--- src/rtl/dyser_config_ctrl.sv ---
// Configuration load sequencer for the DySER tile array: drain fabric, shift NUM_WORDS words, settle, report done.
// Latency: accepted word appears on conf_en/conf_data one cycle later; start->done is NUM_WORDS+SETTLE_CYCLES+3 cycles minimum.
// Backpressure: cfg_ready is high only in SHIFT without abort; host bubbles simply hold the chain (conf_en=0).

`ifndef PATH_WIDTH
`define PATH_WIDTH 32
`endif

module dyser_config_ctrl #(
  parameter int CONF_WIDTH    = `PATH_WIDTH + 1,
  parameter int NUM_WORDS     = 64,
  parameter int SETTLE_CYCLES = 4,
  parameter int DRAIN_TIMEOUT = 255
) (
  input  logic                               clk,
  input  logic                               rst,
  input  logic                               start,
  input  logic                               abort,
  input  logic                               fabric_idle,
  input  logic                               cfg_valid,
  input  logic [CONF_WIDTH-1:0]              cfg_data,
  output logic                               cfg_ready,
  output logic                               conf_en,
  output logic [CONF_WIDTH-1:0]              conf_data,
  output logic                               fabric_hold,
  output logic                               busy,
  output logic                               done,
  output logic                               err,
  output logic [$clog2(NUM_WORDS+1)-1:0]     words_loaded
);

  localparam int WL_W = $clog2(NUM_WORDS + 1);
  localparam int DT_W = $clog2(DRAIN_TIMEOUT + 1);
  localparam int ST_W = $clog2(SETTLE_CYCLES + 1);

  typedef enum logic [2:0] {
    IDLE   = 3'd0,
    DRAIN  = 3'd1,
    SHIFT  = 3'd2,
    SETTLE = 3'd3,
    DONE   = 3'd4
  } state_t;

  state_t          state;
  logic [DT_W-1:0] drain_timer;
  logic [ST_W-1:0] settle_cnt;

  // Host handshake: abort blocks the accept in the same cycle so a colliding word is dropped.
  assign cfg_ready = (state == SHIFT) && !abort;
  assign busy      = (state != IDLE);

  // Load sequencer: state, counters and all registered outputs.
  always_ff @(posedge clk or posedge rst) begin
    if (rst) begin
      state        <= IDLE;
      drain_timer  <= '0;
      settle_cnt   <= '0;
      conf_en      <= 1'b0;
      conf_data    <= '0;
      fabric_hold  <= 1'b0;
      done         <= 1'b0;
      err          <= 1'b0;
      words_loaded <= '0;
    end else begin
      // Shift enable and done are single-cycle pulses unless re-armed below.
      conf_en <= 1'b0;
      done    <= 1'b0;
      if (abort && (state == DRAIN || state == SHIFT || state == SETTLE)) begin
        // Partial count and err are kept for the host to inspect.
        state       <= IDLE;
        fabric_hold <= 1'b0;
      end else begin
        case (state)
          IDLE: begin
            if (start) begin
              state        <= DRAIN;
              err          <= 1'b0;
              words_loaded <= '0;
              drain_timer  <= '0;
              fabric_hold  <= 1'b1;
            end
          end
          DRAIN: begin
            if (fabric_idle) begin
              state <= SHIFT;
            end else if (drain_timer == DT_W'(DRAIN_TIMEOUT - 1)) begin
              // This is the DRAIN_TIMEOUT-th busy cycle: give up.
              err         <= 1'b1;
              state       <= IDLE;
              fabric_hold <= 1'b0;
            end else begin
              drain_timer <= drain_timer + DT_W'(1);
            end
          end
          SHIFT: begin
            if (cfg_valid) begin
              conf_en      <= 1'b1;
              conf_data    <= cfg_data;
              words_loaded <= words_loaded + WL_W'(1);
              if (words_loaded == WL_W'(NUM_WORDS - 1)) begin
                state      <= SETTLE;
                settle_cnt <= '0;
              end
            end
          end
          SETTLE: begin
            // First SETTLE cycle carries the final shift; the SETTLE_CYCLES idle cycles follow it.
            if (settle_cnt == ST_W'(SETTLE_CYCLES)) begin
              state <= DONE;
              done  <= 1'b1;
            end else begin
              settle_cnt <= settle_cnt + ST_W'(1);
            end
          end
          DONE: begin
            state       <= IDLE;
            fabric_hold <= 1'b0;
          end
          default: begin
            state       <= IDLE;
            fabric_hold <= 1'b0;
          end
        endcase
      end
    end
  end

endmodule
--- config.mk ---
export PLATFORM = asap7
export DESIGN_NAME = dyser_config_ctrl
export DESIGN_NICKNAME = d
export VERILOG_FILES = /design/src/rtl/dyser_config_ctrl.sv
export SDC_FILE = /design/constraint.sdc
export NUM_CORES = 1
export LEC_CHECK = 0
export BUFFER_PORTS_ARGS = -buffer_cell BUFx2_ASAP7_75t_R
export CELL_PAD_IN_SITES_DETAIL_PLACEMENT = 1
export CELL_PAD_IN_SITES_GLOBAL_PLACEMENT = 1
export CORE_AREA = 0.5 0.5 10.6 10.8
export CORNER = TC
export DETAILED_ROUTE_END_ITERATION = 7
export DIE_AREA = 0 0 11.1 11.3
export PLACE_DENSITY_LB_ADDON = 0.1
export SYNTH_ARGS = -nofsm -noshare
export SYNTH_HDL_FRONTEND = slang
export SYNTH_SLANG_ARGS = --single-unit
--- constraint.sdc ---
# times in ps, capacitances in fF
create_clock -name clk -period 320 [get_ports clk]
set_input_delay 0 -clock clk [delete_from_list [all_inputs] [get_ports clk]]
set_output_delay 0 -clock clk [all_outputs]
set_load 1 [all_outputs]
--- asap7_excerpts/config.mk ---
# Some lines of asap7/config.mk
# The design's config.mk overrides what is set with ?=.
export DONT_USE_CELLS          = *x1p*_ASAP7* *xp*_ASAP7*
export DONT_USE_CELLS          += SDF* ICG*
export IO_PLACER_H             ?= M4
export IO_PLACER_V             ?= M5
export PLACE_DENSITY ?= 0.60
export MIN_ROUTING_LAYER       ?= M2
export MIN_CLK_ROUTING_LAYER   ?= M4
export MAX_ROUTING_LAYER       ?= M7
--- asap7_excerpts/tech.lef ---
# Some lines of asap7/lef/asap7_tech_1x_201209.lef
LAYER M2
  TYPE ROUTING ;
  DIRECTION HORIZONTAL ;
  WIDTH 0.018 ;
  PITCH 0.045 0.036 ;
END M2
LAYER M3
  TYPE ROUTING ;
  DIRECTION VERTICAL ;
  PITCH 0.036 ;
  WIDTH 0.018 ;
END M3
LAYER M4
  TYPE ROUTING ;
  DIRECTION HORIZONTAL ;
  PITCH 0.048 ;
  WIDTH 0.024 ;
END M4
LAYER M5
  TYPE ROUTING ;
  DIRECTION VERTICAL ;
  PITCH 0.048 ;
  WIDTH 0.024 ;
END M5
LAYER M6
  TYPE ROUTING ;
  DIRECTION HORIZONTAL ;
  PITCH 0.064 ;
  WIDTH 0.032 ;
END M6
LAYER M7
  TYPE ROUTING ;
  DIRECTION VERTICAL ;
  PITCH 0.064 ;
  WIDTH 0.032 ;
  TYPE ROUTING ;
  DIRECTION VERTICAL ;
END M7
# Some lines of asap7/lef/asap7sc7p5t_28_R_1x_220121a.lef
SITE asap7sc7p5t
  CLASS CORE ;
  SIZE 0.054 BY 0.270 ;
END asap7sc7p5t
--- asap7_excerpts/setRC.tcl ---
# Some lines of asap7/setRC.tcl
# Resistance in kohm and capacitance in fF, per um of wire. Final timing uses extracted values instead.
set_layer_rc -layer M2 -resistance 4.62311E-02 -capacitance 1.84542E-01
set_layer_rc -layer M3 -resistance 3.63251E-02 -capacitance 1.53955E-01
set_layer_rc -layer M4 -resistance 2.03083E-02 -capacitance 1.89434E-01
set_layer_rc -layer M5 -resistance 1.93005E-02 -capacitance 1.71593E-01
set_layer_rc -layer M6 -resistance 1.18619E-02 -capacitance 1.76146E-01
set_layer_rc -layer M7 -resistance 1.25311E-02 -capacitance 1.47030E-01
set_wire_rc -signal -resistance 3.23151E-02 -capacitance 1.73323E-01
set_wire_rc -clock -resistance 5.13971E-02 -capacitance 1.44549E-01
--- asap7_excerpts/cells.lib ---
/* An excerpt, not the whole library; the values are those that the flow read. It holds, for a
   selection of cell families, the type with the most total area after synthesis of run 1. It also
   covers part of the worst setup path after synthesis of run 1. Some of that path's arcs have their
   delay table, with only the index points near the path's slews and loads. Where several tables fit
   an arc's edges, the slowest sets its delay; tables that set no delay on this path are left out.
   All files have the units and conditions of the first. Everything else is left out. */
/* asap7/lib/NLDM/asap7sc7p5t_AO_RVT_TT_nldm_211120.lib.gz */
library (asap7sc7p5t_AO_RVT_TT_nldm_211120) {
  delay_model : table_lookup;
  capacitive_load_unit (1,ff);
  leakage_power_unit : "1pW";
  time_unit : "1ps";
  voltage_unit : "1V";
  input_threshold_pct_fall : 50;
  input_threshold_pct_rise : 50;
  nom_temperature : 25;
  nom_voltage : 0.7;
  output_threshold_pct_fall : 50;
  output_threshold_pct_rise : 50;
  slew_lower_threshold_pct_fall : 10;
  slew_lower_threshold_pct_rise : 10;
  slew_upper_threshold_pct_fall : 90;
  slew_upper_threshold_pct_rise : 90;
  operating_conditions (PVT_0P7V_25C) {
    process : 1;
    temperature : 25;
    voltage : 0.7;
  }
  lu_table_template (delay_template_7x7_x1) {
    variable_1 : input_net_transition;
    variable_2 : total_output_net_capacitance;
  }
  cell (AO22x2_ASAP7_75t_R) {
    area : 0.1458;
    pin (Y) {
      direction : output;
      function : "(A1 * A2) + (B1 * B2)";
      max_capacitance : 92.16;
      timing () {
        related_pin : "B1";
        timing_sense : positive_unate;
        timing_type : combinational;
        when : "(!A1 * A2 * B2)";
        cell_fall (delay_template_7x7_x1) {
          index_1 ("10, 20, 40");
          index_2 ("1.44, 2.88");
          values ( \
            "27.6212, 31.1223", \
            "30.5679, 34.0833", \
            "37.2346, 40.7668" \
          );
        }
      }
    }
    pin (A1) {
      direction : input;
      capacitance : 0.510194;
    }
    pin (A2) {
      direction : input;
      capacitance : 0.558678;
    }
    pin (B1) {
      direction : input;
      capacitance : 0.546109;
    }
    pin (B2) {
      direction : input;
      capacitance : 0.584891;
    }
  }
}
/* asap7/lib/NLDM/asap7sc7p5t_OA_RVT_TT_nldm_211120.lib.gz */
library (asap7sc7p5t_OA_RVT_TT_nldm_211120) {
  lu_table_template (delay_template_7x7_x1) {
    variable_1 : input_net_transition;
    variable_2 : total_output_net_capacitance;
  }
  cell (OA21x2_ASAP7_75t_R) {
    area : 0.10206;
    leakage_power () {
      value : 177.822;
    }
    pin (Y) {
      direction : output;
      function : "(A1 * B) + (A2 * B)";
      max_capacitance : 92.16;
      timing () {
        related_pin : "A2";
        timing_sense : positive_unate;
        timing_type : combinational;
        cell_rise (delay_template_7x7_x1) {
          index_1 ("20, 40");
          index_2 ("1.44, 2.88");
          values ( \
            "25.0815, 28.7889", \
            "30.4579, 34.2161" \
          );
        }
      }
    }
    pin (A1) {
      direction : input;
      capacitance : 0.554684;
    }
    pin (A2) {
      direction : input;
      capacitance : 0.584891;
    }
    pin (B) {
      direction : input;
      capacitance : 0.572654;
    }
  }
}
/* asap7/lib/NLDM/asap7sc7p5t_SEQ_RVT_TT_nldm_220123.lib */
library (asap7sc7p5t_SEQ_RVT_TT_nldm_220123) {
  lu_table_template (delay_template_7x7) {
    variable_1 : input_net_transition;
    variable_2 : total_output_net_capacitance;
  }
  cell (DFFASRHQNx1_ASAP7_75t_R) {
    area : 0.37908;
    leakage_power () {
      value : 288.555;
    }
    pin (QN) {
      direction : output;
      function : "IQN";
      max_capacitance : 46.08;
      timing () {
        related_pin : "CLK";
        timing_sense : non_unate;
        timing_type : rising_edge;
        cell_fall (delay_template_7x7) {
          index_1 ("5, 10, 20");
          index_2 ("2.88, 5.76");
          values ( \
            "67.2161, 80.6453", \
            "68.9454, 82.3745", \
            "72.3062, 85.7377" \
          );
        }
      }
    }
    pin (CLK) {
      direction : input;
      capacitance : 0.462899;
    }
    pin (D) {
      direction : input;
      capacitance : 0.561679;
    }
    pin (RESETN) {
      direction : input;
      capacitance : 0.73979;
    }
    pin (SETN) {
      direction : input;
      capacitance : 1.07945;
    }
    ff (IQN,IQNN) {
      clear : "!SETN";
      clocked_on : "CLK";
      next_state : "!D";
      preset : "!RESETN";
    }
  }
}
/* asap7/lib/NLDM/asap7sc7p5t_SIMPLE_RVT_TT_nldm_211120.lib.gz */
library (asap7sc7p5t_SIMPLE_RVT_TT_nldm_211120) {
  lu_table_template (delay_template_7x7_x1) {
    variable_1 : input_net_transition;
    variable_2 : total_output_net_capacitance;
  }
  cell (NOR2x1_ASAP7_75t_R) {
    area : 0.08748;
    pin (Y) {
      direction : output;
      function : "(!A * !B)";
      max_capacitance : 46.08;
      timing () {
        related_pin : "B";
        timing_sense : negative_unate;
        timing_type : combinational;
        cell_rise (delay_template_7x7_x1) {
          index_1 ("5, 10, 20, 40");
          index_2 ("1.44, 2.88");
          values ( \
            "11.1629, 16.8677", \
            "12.7294, 18.3724", \
            "15.8252, 21.623", \
            "20.4139, 27.8606" \
          );
        }
      }
    }
    pin (A) {
      direction : input;
      capacitance : 1.00136;
    }
    pin (B) {
      direction : input;
      capacitance : 1.01718;
    }
  }
  cell (OR2x2_ASAP7_75t_R) {
    area : 0.08748;
    leakage_power () {
      value : 150.186;
    }
    pin (Y) {
      direction : output;
      function : "(A) + (B)";
      max_capacitance : 92.16;
    }
    pin (A) {
      direction : input;
      capacitance : 0.506717;
    }
    pin (B) {
      direction : input;
      capacitance : 0.520764;
    }
  }
  cell (OR4x1_ASAP7_75t_R) {
    area : 0.10206;
    pin (Y) {
      direction : output;
      function : "(A) + (B) + (C) + (D)";
      max_capacitance : 46.08;
      timing () {
        related_pin : "D";
        timing_sense : positive_unate;
        timing_type : combinational;
        cell_fall (delay_template_7x7_x1) {
          index_1 ("10, 20, 40");
          index_2 ("1.44, 2.88");
          values ( \
            "41.7428, 48.3407", \
            "43.6281, 50.2253", \
            "47.0284, 53.5922" \
          );
        }
      }
    }
    pin (A) {
      direction : input;
      capacitance : 0.596175;
    }
    pin (B) {
      direction : input;
      capacitance : 0.551855;
    }
    pin (C) {
      direction : input;
      capacitance : 0.547777;
    }
    pin (D) {
      direction : input;
      capacitance : 0.567232;
    }
  }
  cell (OR5x1_ASAP7_75t_R) {
    area : 0.11664;
    pin (Y) {
      direction : output;
      function : "(A) + (B) + (C) + (D) + (E)";
      max_capacitance : 46.08;
      timing () {
        related_pin : "A";
        timing_sense : positive_unate;
        timing_type : combinational;
        cell_fall (delay_template_7x7_x1) {
          index_1 ("40, 80");
          index_2 ("1.44, 2.88");
          values ( \
            "49.4377, 56.6735", \
            "58.7202, 66.1094" \
          );
        }
      }
    }
    pin (A) {
      direction : input;
      capacitance : 0.516661;
    }
    pin (B) {
      direction : input;
      capacitance : 0.469667;
    }
    pin (C) {
      direction : input;
      capacitance : 0.468006;
    }
    pin (D) {
      direction : input;
      capacitance : 0.468636;
    }
    pin (E) {
      direction : input;
      capacitance : 0.505944;
    }
  }
}
# == Word level (Yosys, flattened, before mapping) ==
# Index checks and enable logic that the tools add are counted.
# op_classes
addsub,3
n_eq_ne,21
mux,34
bitwise,1
n_reduce_logical,18
# op_table
operator,count
$mux W3,10
$mux W8,3
$reduce_and A5 Y1,4
$pmux W8 S2,1
$mux W7,2
$pmux W7 S2,1
$mux W1,13
$pmux W3 S4,1
$ne A2 B2 Y1 const B,5
$ne A3 B1 Y1 const B,3
$add A8 B1 Y8 const B,1
$eq A8 B8 Y1 const B,1
$reduce_and A4 Y1,2
$add A7 B1 Y7 const B,1
$eq A7 B6 Y1 const B,1
$eq A3 B2 Y1 const B,2
$ne A2 B1 Y1 const B,3
$ne A3 B2 Y1 const B,2
$pmux W3 S2,1
$reduce_bool A2 Y1,3
$ne A4 B2 Y1 const B,1
$add A3 B1 Y3 const B,1
$eq A3 B1 Y1 const B,1
$eq A3 B3 Y1 const B,1
other kinds (11),13
# word_totals
regBits,58

# == Depth between registers and ports, before layout ==
# Gate-level depths: netlist of run 1.
# depth
word_depth,6
mapped_depth,8

# == Least setup slack after synthesis of run 1 ==
# Ideal clock, no wire load.
# synth_timing
path_type,reg-to-reg
startpoint,register drain_timer[1]
endpoint,register state[1]
setup_ps,18.9
t_arrival_ps,246.3
t_required_ps,301.1
setup_slack_ps,54.8
stages_incl_launch_ff,6
path_buffers,0
synth_period_minus_slack_ps,265.2
path_cell_list,DFFASRHQNx1 -> OR5x1 -> OR4x1 -> AO22x2 -> NOR2x1 -> OA21x2
# synth_via
elab_chain_cells,3
# synth_lines
element,line_no,source
start: declaration,45,logic [DT_W-1:0] drain_timer;
start signal: assignment,92,drain_timer <= drain_timer + DT_W'(1);
$eq A8 B8 Y1,86,end else if (drain_timer == DT_W'(DRAIN_TIMEOUT - 1)) begin
$ne A4 B2 Y1 (no source line),--,
$reduce_and A5 Y1 (no source line),--,
end signal: assignment,85,state <= SHIFT;
end signal: assignment,89,state <= IDLE;
end signal: assignment,101,state <= SETTLE;
end: declaration,44,state_t state;
# No other way between the ends.
# A chain may end at the register's enable or synchronous reset.

# == Worst setup path after layout of run 1 ==
# layout_timing
startpoint,register state[2]
endpoint,register conf_data[19]
# layout_via
elab_chain_cells,6
# layout_lines
element,line_no,source
start signal: assignment,55,state <= IDLE;
start signal: assignment,70,state <= IDLE;
start signal: assignment,76,state <= DRAIN;
$eq A3 B1 Y1 / $eq A3 B2 Y1 (equally long branches),"68, 73",
$logic_or A1 B1 Y1 (2 in a row),68,if (abort && (state == DRAIN || state == SHIFT || state == SETTLE)) begin
$logic_and A1 B1 Y1,68,
$not A1 Y1 (no source line),--,
$reduce_and A3 Y1 (no source line) *,--,
end signal: assignment,98,conf_data <= cfg_data;
end: declaration,24,"output logic [CONF_WIDTH-1:0] conf_data,"
# Mark *: on every way between the ends. The rest lies on a longest branch, timed or not.

# == Cells and area after synthesis of run 1, for the excerpt's cell types ==
# synth_cell_usage
lib_cell,count,total_area_um2
DFFASRHQNx1,58,21.987
OA21x2,44,4.491
OR2x2,37,3.237
NOR2x1,11,0.962
OR4x1,4,0.408
OR5x1,3,0.350
AO22x2,1,0.146
other types (26),136,11.358
all cells,294,42.938

# == Slew, load and delay along the worst setup path after synthesis of run 1 ==
# Ideal clock, no wire load.
# synth_path_start
path_type,reg-to-reg
launch_clk_at_ps,0.0
# synth_path_arcs
lib_cell,arc,edges,input_slew_ps,fanout,output_load_fF,cell_delay_ps,t_out_ps
DFFASRHQNx1,CLK to QN,rise to fall,0.0,6,3.67,69.2,69.2
OR5x1,A to Y,fall to fall,43.2,3,2.22,54.1,123.3
OR4x1,D to Y,fall to fall,27.1,4,2.19,48.3,171.6
AO22x2,B1 to Y,fall to fall,24.3,3,2.12,33.7,205.2
NOR2x1,B to Y,fall to rise,14.0,4,2.22,17.0,222.3
OA21x2,A2 to Y,rise to rise,24.7,1,0.56,24.1,246.3
# synth_path_end
t_arrival_ps,246.3
t_required_ps,301.1
setup_slack_ps,54.8

==> results_dict.tcl, run 1 <==
set metrics [dict create \
    r2r-end "conf_data[19]$_DFFE_PP0P_" \
    crit_family "simple AND/OR/NAND/NOR gates" \
    fin_util 0.589 \
    path_max_fanout 20 \
    drt_iter0_drc 95 \
    ys_types 33 \
    reg2reg_slack_ps 18 \
    slowest_stage "DFFASRHQNx1" \
    crit_buf_inv 1 \
    mostFrequentLayoutCells "BUFx2 (180), DFFASRHQNx1 (58), TIEHIx1 (58)" \
    cts_buffers 9 \
    overflow 0 \
    grt_use_total 0.105 \
    dr.pass1.iters 2 \
    grt_pass1_vias 3468 \
    final_nets 567 \
    io_pins 85 \
    setup-tns-final_ps 0 \
    core_area_um2 103 \
    cts_tree "done" \
    ys_top_cells_by_area "DFFASRHQNx1 (51%), OA21x2 (10%), OR2x2 (7.5%), INVx1 (5.3%), BUFx6f (2.7%)" \
    die_h_um 11.3 \
    netlist.area_leader.share 0.512 \
    worstPathCellList "AND2x4 -> AND3x1 -> NAND2x2 -> BUFx3 -> OR2x2 -> OA21x2" \
    dr_total_vias 3611 \
    fmax_mhz 3320 \
    peakVddDrop_mv 5.60 \
    cp_slowest_stage_delay_ps 68 \
    cts_buffer_depth 2 \
    layout_commonest_cell "BUFx2" \
    diodes 0 \
    grt_pass1_wl_mm 1.65 \
    drc 0 \
    fin_crit_ps 302 \
    worst_pin_slew_ps 113 \
    fp-row-count 38 \
    endpoint_kind "register" \
    wl_mm 1.07 \
    finalHoldViolations 0 \
    power_density_mw_per_mm2 16700 \
    clk_latency_ps 62 \
    wl_m3_um 566 \
    cp-start-kind "register" \
    postCtsHoldBufs 72 \
    postLayoutCellArea_um2 60.7 \
    root_buffer "BUFx2" \
    drv_slew 0 \
    rr_startpoint "state[2]$_DFFE_PP0P_" \
    seq_area_frac_synth 0.512 \
    layout_setup_ws_ps 18.4 \
    path_class "reg2reg" \
    maxCapViolCount 0 \
    fp.dieW_um 11.1 \
    fin_skew_ps 5.48 \
    ctsResizeCount 0 \
    synthCells 294 \
    power.leakage_nw 44.4 \
    port_buffers 84 \
    worstRegToRegCells 6 \
    postCtsSetupRepairBufs 0 \
    synth_top_cell_by_area "DFFASRHQNx1" \
    required_ps 363 \
    synth-seq-cells 58 \
    place_congestion 0.506 \
    status "finished clean" \
    drtAntennaViolNets 0 \
    m4_wirelength_um 71 \
    cp.arrival_ps 345 \
    clock_sink_count 58 \
    wl_m2_um 391 \
    grt_setup_unrepaired "no" \
    dpl_worst_slack_ps 24.3 \
    clkSlewWorstSetupHoldPaths_ps 31 \
    avgSynthCellArea_um2 0.146 \
    routedWlPerCell_um 1.77 \
    grt_max_degree 54 \
    dieArea_um2 125 \
    setup_viol 0 \
    whs_ps 3.66 \
    drive_gt1_frac 0.555 \
    fin_crit_sh 0.942 \
    syn_area_um2 42.9 \
    drt-vias-per-instance 5.94 \
    slew_headroom 0.647 \
    htreeDepth 3 \
    hold_path_class "in2async" \
    hpwl_um 641 \
    postPlaceCellArea_um2 53.1 \
    start_util 0.417 \
    ys_warn_count 1 \
    layout-area-overhead-vs-synth_pct 41.5 \
]
-- how the worst max path moves through the flow --
stage | startpoint | to | slack [ps] | depth (start not counted)
after CTS | state[2]$_DFFE_PP0P_ | conf_data[21]$_DFFE_PP0P_ | 19 | 6
after global placement | state[2]$_DFFE_PP0P_ | conf_data[22]$_DFFE_PP0P_ | 31 | 6
after global routing | state[2]$_DFFE_PP0P_ | conf_data[19]$_DFFE_PP0P_ | 8 | 6
after floorplan | drain_timer[1]$_DFFE_PP0P_ | state[1]$_DFFE_PP0P_ | 55 | 5
after detailed placement | state[2]$_DFFE_PP0P_ | conf_data[1]$_DFFE_PP0P_ | 24 | 6
final | state[2]$_DFFE_PP0P_ | conf_data[19]$_DFFE_PP0P_ | 18 | 6
-- layout make-up --
class | instances | area, um^2
Tap cell | 76 | 2.22
Timing Repair Buffer | 176 | 13.0
Tie cell | 58 | 2.54
Inverter | 54 | 2.43
Sequential cell | 58 | 22.0
Clock inverter | 1 | 0.0875
Fill cell | 803 | 42.3
Clock buffer | 14 | 1.36
Multi-Input combinational cell | 171 | 17.1
-- metal layers --
layer	track usage	part of all wire	vias up
M4	0.0268	0.066	59
M1	-	-	1363
M3	0.230	0.53	180
M2	0.217	0.36	2009
M7	0	0	-
M6	0	0	0
M5	0.0398	0.042	0
-- stage by stage --
| step | power (mW) | instances |
|---|---|---|
| final | 1.01 | 608 |
| after global routing | 1.05 | 608 |
| after CTS | 1.00 | 595 |
| after detailed placement | 0.846 | 508 |
| after global placement | 0.839 | 508 |
| after floorplan | 0.721 | 351 |
-- where the power goes --
part           internal [mW]  switching [mW]
logic                  0.259           0.230
clock network         0.0693          0.0786
registers              0.328          0.0455
total                  0.657           0.354
-- worst min-delay path, delay by kind of cell --
kind | cells | cell delay [ps]
buffers and inverters | 6 | 100
-- flip-flops by register name (all words and copies together), names as in the netlist --
| register | cells |
|---|---|
| conf_en | 1 |
| words_loaded | 7 |
| drain_timer | 8 |
| conf_data | 33 |
| err | 1 |
| fabric_hold | 1 |
| done | 1 |
| settle_cnt | 3 |
| state | 3 |
-- cell families (layout without fill, tap and decap cells) --
| logic type | Yosys count | after routing | share of synthesized area |
|---|---|---|---|
| AO/OA/AOI/OAI | 75 | 75 | 0.186 |
| flip-flops | 58 | 58 | 0.512 |
| other | 1 | 58 | 0.00102 |
| AND/OR/NAND/NOR | 92 | 92 | 0.197 |
| XOR/XNOR | 4 | 4 | 0.0153 |
| buffers and inverters | 64 | 245 | 0.0879 |
-- synth_stat cells (all sizes together) --
cell type  count
AO32           5
AO21          10
AO211          1
OA211          5
AND4           3
AND3           2
DFFASRHQN     58
AND5           1
INV           54
BUF           10
OR2           37
AND2           8
NAND3          1
OAI22          1
OR5            3
OR4            4
XNOR2          4
OAI21          7
TIEHI          1
OR3           12
AO22           2
OA21          44
NOR2          11
NAND2         10
Note: power is estimated with default switching activity, not from simulation.
==> run 2: changes to the inputs <==
--- a/config.mk
+++ b/config.mk
@@ -6,12 +6,13 @@
 export NUM_CORES = 1
 export LEC_CHECK = 0
 export BUFFER_PORTS_ARGS = -buffer_cell BUFx2_ASAP7_75t_R
-export CELL_PAD_IN_SITES_DETAIL_PLACEMENT = 1
+export CELL_PAD_IN_SITES_DETAIL_PLACEMENT = 0
 export CELL_PAD_IN_SITES_GLOBAL_PLACEMENT = 1
 export CORE_AREA = 0.5 0.5 10.6 10.8
 export CORNER = TC
 export DETAILED_ROUTE_END_ITERATION = 7
 export DIE_AREA = 0 0 11.1 11.3
+export HOLD_SLACK_MARGIN = 5.0
 export PLACE_DENSITY_LB_ADDON = 0.1
 export SYNTH_ARGS = -nofsm -noshare
 export SYNTH_HDL_FRONTEND = slang
==> run 2 against run 1 <==
Effect of this change: final cell count grew 4.3%; sequential power about the same; largest power group unchanged; final area is 3.1% higher; setup slack got worse by 3.7 ps; critical path type unchanged; clock power hardly changed; core utilization grew 1.9 points; sequential cell count did not move; die area is the same.
==> results_dict.tcl, run 2 (same netlist as run 1, synthesis figures left out) <==
set metrics [dict create \
    grt_setup_unrepaired "no" \
    setup-tns-final_ps 0 \
    die_h_um 11.3 \
    postLayoutCellArea_um2 62.7 \
    endpoint_kind "register" \
    grt_use_total 0.0939 \
    regArea_um2 22.0 \
    required_ps 364 \
    root_buffer "BUFx2" \
    multi_input_area_um2 17.2 \
    cp.arrival_ps 349 \
    clk_latency_ps 62 \
    cp-start-kind "register" \
    postPlaceCellArea_um2 53.1 \
    setup_viol 0 \
    fill_cells 561 \
    drt-vias-per-instance 5.65 \
    fp-row-count 38 \
    top_regs "conf_data: 33 flops, drain_timer: 8 flops, words_loaded: 7 flops" \
    slew_headroom 0.694 \
    overflow 0 \
    drc 0 \
    dr_total_vias 3582 \
    cts_buffer_depth 2 \
    worst_pin_slew_ps 97.9 \
    htreeDepth 3 \
    grt_max_degree 54 \
    fin_crit_ps 305 \
    drtAntennaViolNets 0 \
    drv_slew 0 \
    crit_family "simple AND/OR/NAND/NOR gates" \
    dieArea_um2 125 \
    cp_slowest_stage_delay_ps 68 \
    drt_iter0_drc 100 \
    final_nets 593 \
    grt_pass1_vias 3349 \
    largest-register "conf_data" \
    largest_register_ffs 33 \
    clock_sink_count 58 \
    layout_commonest_cell "BUFx2" \
    maxCapViolCount 0 \
    clkSlewWorstSetupHoldPaths_ps 30 \
    worstPathCellList "AND2x4 -> AND3x1 -> NAND2x2 -> BUFx3 -> OR2x2 -> BUFx2 -> OA21x2" \
    dr.pass1.iters 4 \
    cts_tree "done" \
    finalHoldViolations 0 \
    power.leakage_nw 48.4 \
    layout-area-overhead-vs-synth_pct 45.9 \
    hold_path_class "in2reg" \
    peakVddDrop_mv 6.22 \
    drive_gt1_frac 0.573 \
    fin_crit_sh 0.954 \
    routedWlPerCell_um 1.46 \
    fin_skew_ps 5.88 \
    status "finished clean" \
    start_util 0.417 \
    grt_pass1_wl_mm 1.49 \
    io_pins 85 \
    crit_buf_inv 2 \
    fp.dieW_um 11.1 \
    diodes 0 \
    cts_buffers 9 \
    mostFrequentLayoutCells "BUFx2 (205), DFFASRHQNx1 (58), TIEHIx1 (58)" \
    place_congestion 0.506 \
    fmax_mhz 3280 \
    port_buffers 84 \
    core_area_um2 103 \
    hpwl_um 590 \
    slowest_stage "DFFASRHQNx1" \
    path_max_fanout 17 \
    power_density_mw_per_mm2 16100 \
    wl_um 928 \
    path_class "reg2reg" \
]
## run 2: cell count changes in the layout (fill, tap and decap cells not counted), sizes merged
cell / previous run / this run
BUF: 190 / 215
NAND2: 10 / 11
## run 2: worst paths after layout
path	cells after the start	startpoint	slack (ps)	to
worst min-delay path	4	start	11	drain_timer[0]$_DFFE_PP0P_
min in group asynchronous	7	rst	20	conf_data[23]$_DFFE_PP0P_
max in group asynchronous	7	rst	247	drain_timer[2]$_DFFE_PP0P_
worst max-delay path	7	state[2]$_DFFE_PP0P_	15	conf_data[21]$_DFFE_PP0P_
worst min register to register	1	settle_cnt[1]$_DFFE_PP0P_	61	settle_cnt[1]$_DFFE_PP0P_
worst max register to register	7	state[2]$_DFFE_PP0P_	15	conf_data[21]$_DFFE_PP0P_
## run 2: worst min-delay path, stage by stage
cell and delay, ps:
BUFx2 18, NAND2x1 13, AO211x2 34, AND2x2 25
## run 2: through the flow
stage               hold slack [ps]   util  cells  power (mW)  worst slack [ps]
global route                   6.71  0.608    634        1.05              6.54
detailed placement             4.83  0.515    508       0.842              27.8
floorplan                      10.1      -    351       0.721              54.8
CTS                           -28.3  0.604    629        1.01              5.37
global placement               5.21  0.515    508       0.839              31.3
finish                         11.4  0.608    634        1.01              14.8
## run 2: final cells by class
class                   instances  area share
flip-flops and latches         58       0.351
multi-input cells             172       0.275
repair buffers                201       0.236
tie cells                      58      0.0405
inverters                      54      0.0389
well taps                      76      0.0354
clock buffers                  14      0.0216
clock inverters                 1     0.00140
## run 2: power breakdown
| group | switching, mW | total (mW) | internal [mW] |
|---|---|---|---|
| clock network | 0.0771 | 0.146 | 0.0693 |
| logic | 0.225 | 0.490 | 0.265 |
| registers | 0.0431 | 0.372 | 0.328 |
## run 2: what timing repair did
action,4_1_cts,5_1_grt
resized for setup,0,0
setup endpoints to repair,0,16
setup buffers,0,0
hold endpoints to repair,99,2
hold buffers,106,4
## run 2: metal layers
metal / wire length [um] / vias to the layer above / GRT usage
M7: 0 / - / 0
M6: 0 / 0 / 0
M5: 33 / 0 / 0.0354
M4: 69 / 62 / 0.0249
M3: 463 / 194 / 0.188
M2: 362 / 1910 / 0.213
M1: - / 1416 / -
==> run 3: changes to the inputs <==
--- a/config.mk
+++ b/config.mk
@@ -8,10 +8,11 @@
 export BUFFER_PORTS_ARGS = -buffer_cell BUFx2_ASAP7_75t_R
 export CELL_PAD_IN_SITES_DETAIL_PLACEMENT = 0
 export CELL_PAD_IN_SITES_GLOBAL_PLACEMENT = 1
-export CORE_AREA = 0.5 0.5 10.6 10.8
+export CORE_AREA = 0.5 0.5 11.7 11.9
 export CORNER = TC
 export DETAILED_ROUTE_END_ITERATION = 7
-export DIE_AREA = 0 0 11.1 11.3
+export DIE_AREA = 0 0 12.2 12.4
+export GPL_TIMING_DRIVEN = 0
 export HOLD_SLACK_MARGIN = 5.0
 export PLACE_DENSITY_LB_ADDON = 0.1
 export SYNTH_ARGS = -nofsm -noshare
==> run 3 against run 2 <==
Effect of this change: sequential share of layout area hardly changed; clock skew decreased by 2.7 ps; die area rose by 21%; fmax rose by 5.7%; critical path depth down 2; sequential power increased by 1%; largest cell class unchanged; largest power group unchanged; total power rose by 2.5%; wire length is 2.7% lower; hold slack got worse by 3.5 ps.
==> results_dict.tcl, run 3 (same netlist as run 1, synthesis figures left out) <==
set metrics [dict create \
    grt_pass1_vias 3296 \
    drive_gt1_frac 0.559 \
    path_max_fanout 6 \
    whs_endpoint "drain_timer[0]$_DFFE_PP0P_" \
    hold_path_depth 5 \
    worstRegToRegCells 5 \
    postCtsSetupRepairBufs 0 \
    io_pins 85 \
    path_depth 5 \
    fin_crit_ps 289 \
    layout_setup_ws_ps 31.2 \
    endpoint_kind "register" \
    fp.dieW_um 12.2 \
    reg2reg_slack_ps 31 \
    wl_m2_um 377 \
    mostFrequentLayoutCells "BUFx2 (171), DFFASRHQNx1 (58), TIEHIx1 (58)" \
    grt_setup_unrepaired "no" \
    worstPathCellList "OR5x1 -> OR4x1 -> AO22x2 -> NOR2x1 -> OA21x2" \
    slew_headroom 0.786 \
    overflow 0 \
    diodes 0 \
    fin_skew_ps 3.16 \
    fin_util 0.496 \
    required_ps 364 \
    path_class "reg2reg" \
    drc 0 \
    fmax_mhz 3460 \
    crit_family "simple AND/OR/NAND/NOR gates" \
    grt_pass1_wl_mm 1.49 \
    finalHoldViolations 0 \
    power.leakage_nw 48.0 \
    routedWlPerCell_um 1.45 \
    largest_register_ffs 33 \
    core_area_um2 126 \
    wl_m3_um 426 \
    instances_no_fill 621 \
    root_buffer "BUFx4" \
    drt_iter0_drc 47 \
    drv_slew 0 \
    placed_cells 521 \
    power_density_mw_per_mm2 16500 \
    hold_path_class "in2reg" \
    largest-register "conf_data" \
    postCtsHoldBufs 73 \
    htreeDepth 3 \
    cp.arrival_ps 333 \
    setup-tns-final_ps 0 \
    worst_pin_slew_ps 68.6 \
    setup_viol 0 \
    cts_buffers 9 \
    cts_buffer_depth 2 \
    multi_input_area_um2 17.1 \
    dr.pass1.iters 2 \
    maxCapViolCount 0 \
    m4_wirelength_um 56 \
    top_regs "conf_data: 33 flops, drain_timer: 8 flops, words_loaded: 7 flops" \
    regArea_um2 22.0 \
    cp-start-kind "register" \
    cp_slowest_stage_delay_ps 78 \
    dieArea_um2 151 \
    wl_um 903 \
    layout-area-overhead-vs-synth_pct 45.7 \
    fill_cells 713 \
    fp-row-count 42 \
    drtAntennaViolNets 0 \
    power.total_mw 1.03 \
    grt_use_total 0.0786 \
    rr_startpoint "drain_timer[1]$_DFFE_PP0P_" \
    clkSlewWorstSetupHoldPaths_ps 19 \
    die_h_um 12.4 \
    crit_buf_inv 0 \
    status "finished clean" \
    dr_total_vias 3456 \
    dpl_worst_slack_ps 34.3 \
    layout_commonest_cell "BUFx2" \
    start_util 0.340 \
    clk_latency_ps 61 \
    hpwl_um 623 \
    ctsResizeCount 0 \
    hold_start "fabric_idle" \
    drt-vias-per-instance 5.57 \
    port_buffers 84 \
    peakVddDrop_mv 8.96 \
    place_congestion 0.503 \
    cts_tree "done" \
    fin_crit_sh 0.903 \
    clock_sink_count 58 \
    slowest_stage "DFFASRHQNx1" \
    final_nets 573 \
    r2r-end "state[1]$_DFFE_PP0P_" \
    grt_max_degree 27 \
]
[run 3: power breakdown]
group | leakage [nW] | switching [mW] | internal [mW]
clock network | 2.20 | 0.0755 | 0.0959
logic | 35.8 | 0.220 | 0.266
registers | 9.94 | 0.0457 | 0.330
total | 48.0 | 0.342 | 0.692
[run 3: worst max-delay path by stage]
| stage | endpoint | startpoint | slack, ps |
|---|---|---|---|
| 2_1_floorplan | state[1]$_DFFE_PP0P_ | drain_timer[1]$_DFFE_PP0P_ | 55 |
| 3_3_place_gp | state[0]$_DFFE_PP0P_ | drain_timer[1]$_DFFE_PP0P_ | 36 |
| 3_5_place_dp | state[0]$_DFFE_PP0P_ | drain_timer[1]$_DFFE_PP0P_ | 34 |
| 4_1_cts | state[1]$_DFFE_PP0P_ | drain_timer[1]$_DFFE_PP0P_ | 31 |
| 5_1_grt | state[1]$_DFFE_PP0P_ | drain_timer[1]$_DFFE_PP0P_ | 20 |
| 6_report | state[1]$_DFFE_PP0P_ | drain_timer[1]$_DFFE_PP0P_ | 31 |
[run 3: metal layers]
layer	part of all wire	global-route usage
M2	0.42	0.179
M3	0.47	0.147
M4	0.062	0.0277
M5	0.047	0.0345
M6	0	0
M7	0	0
[run 3: layout make-up]
class / count / share of cell area
sequential: 58 / 0.351
multi-input combinational: 171 / 0.274
timing repair buffer: 172 / 0.207
tie: 58 / 0.0405
tap: 84 / 0.0391
inverter: 54 / 0.0389
clock buffer: 13 / 0.0263
buffer: 10 / 0.0217
clock inverter: 1 / 0.00140
[run 3: per-stage QoR]
stage	cell area (um^2)	hold WS [ps]
after global routing	62.6	5.02
after CTS	61.6	5.26
after floorplan	45.4	10.1
final	62.6	7.84
after detailed placement	54.6	19.9
after global placement	54.0	41.7
[run 3: worst reg2reg max path, stage by stage, from the launching register on]
cell         delay [ps]
DFFASRHQNx1          78
OR5x1                57
OR4x1                53
AO22x2               38
NOR2x1               20
OA21x2               25
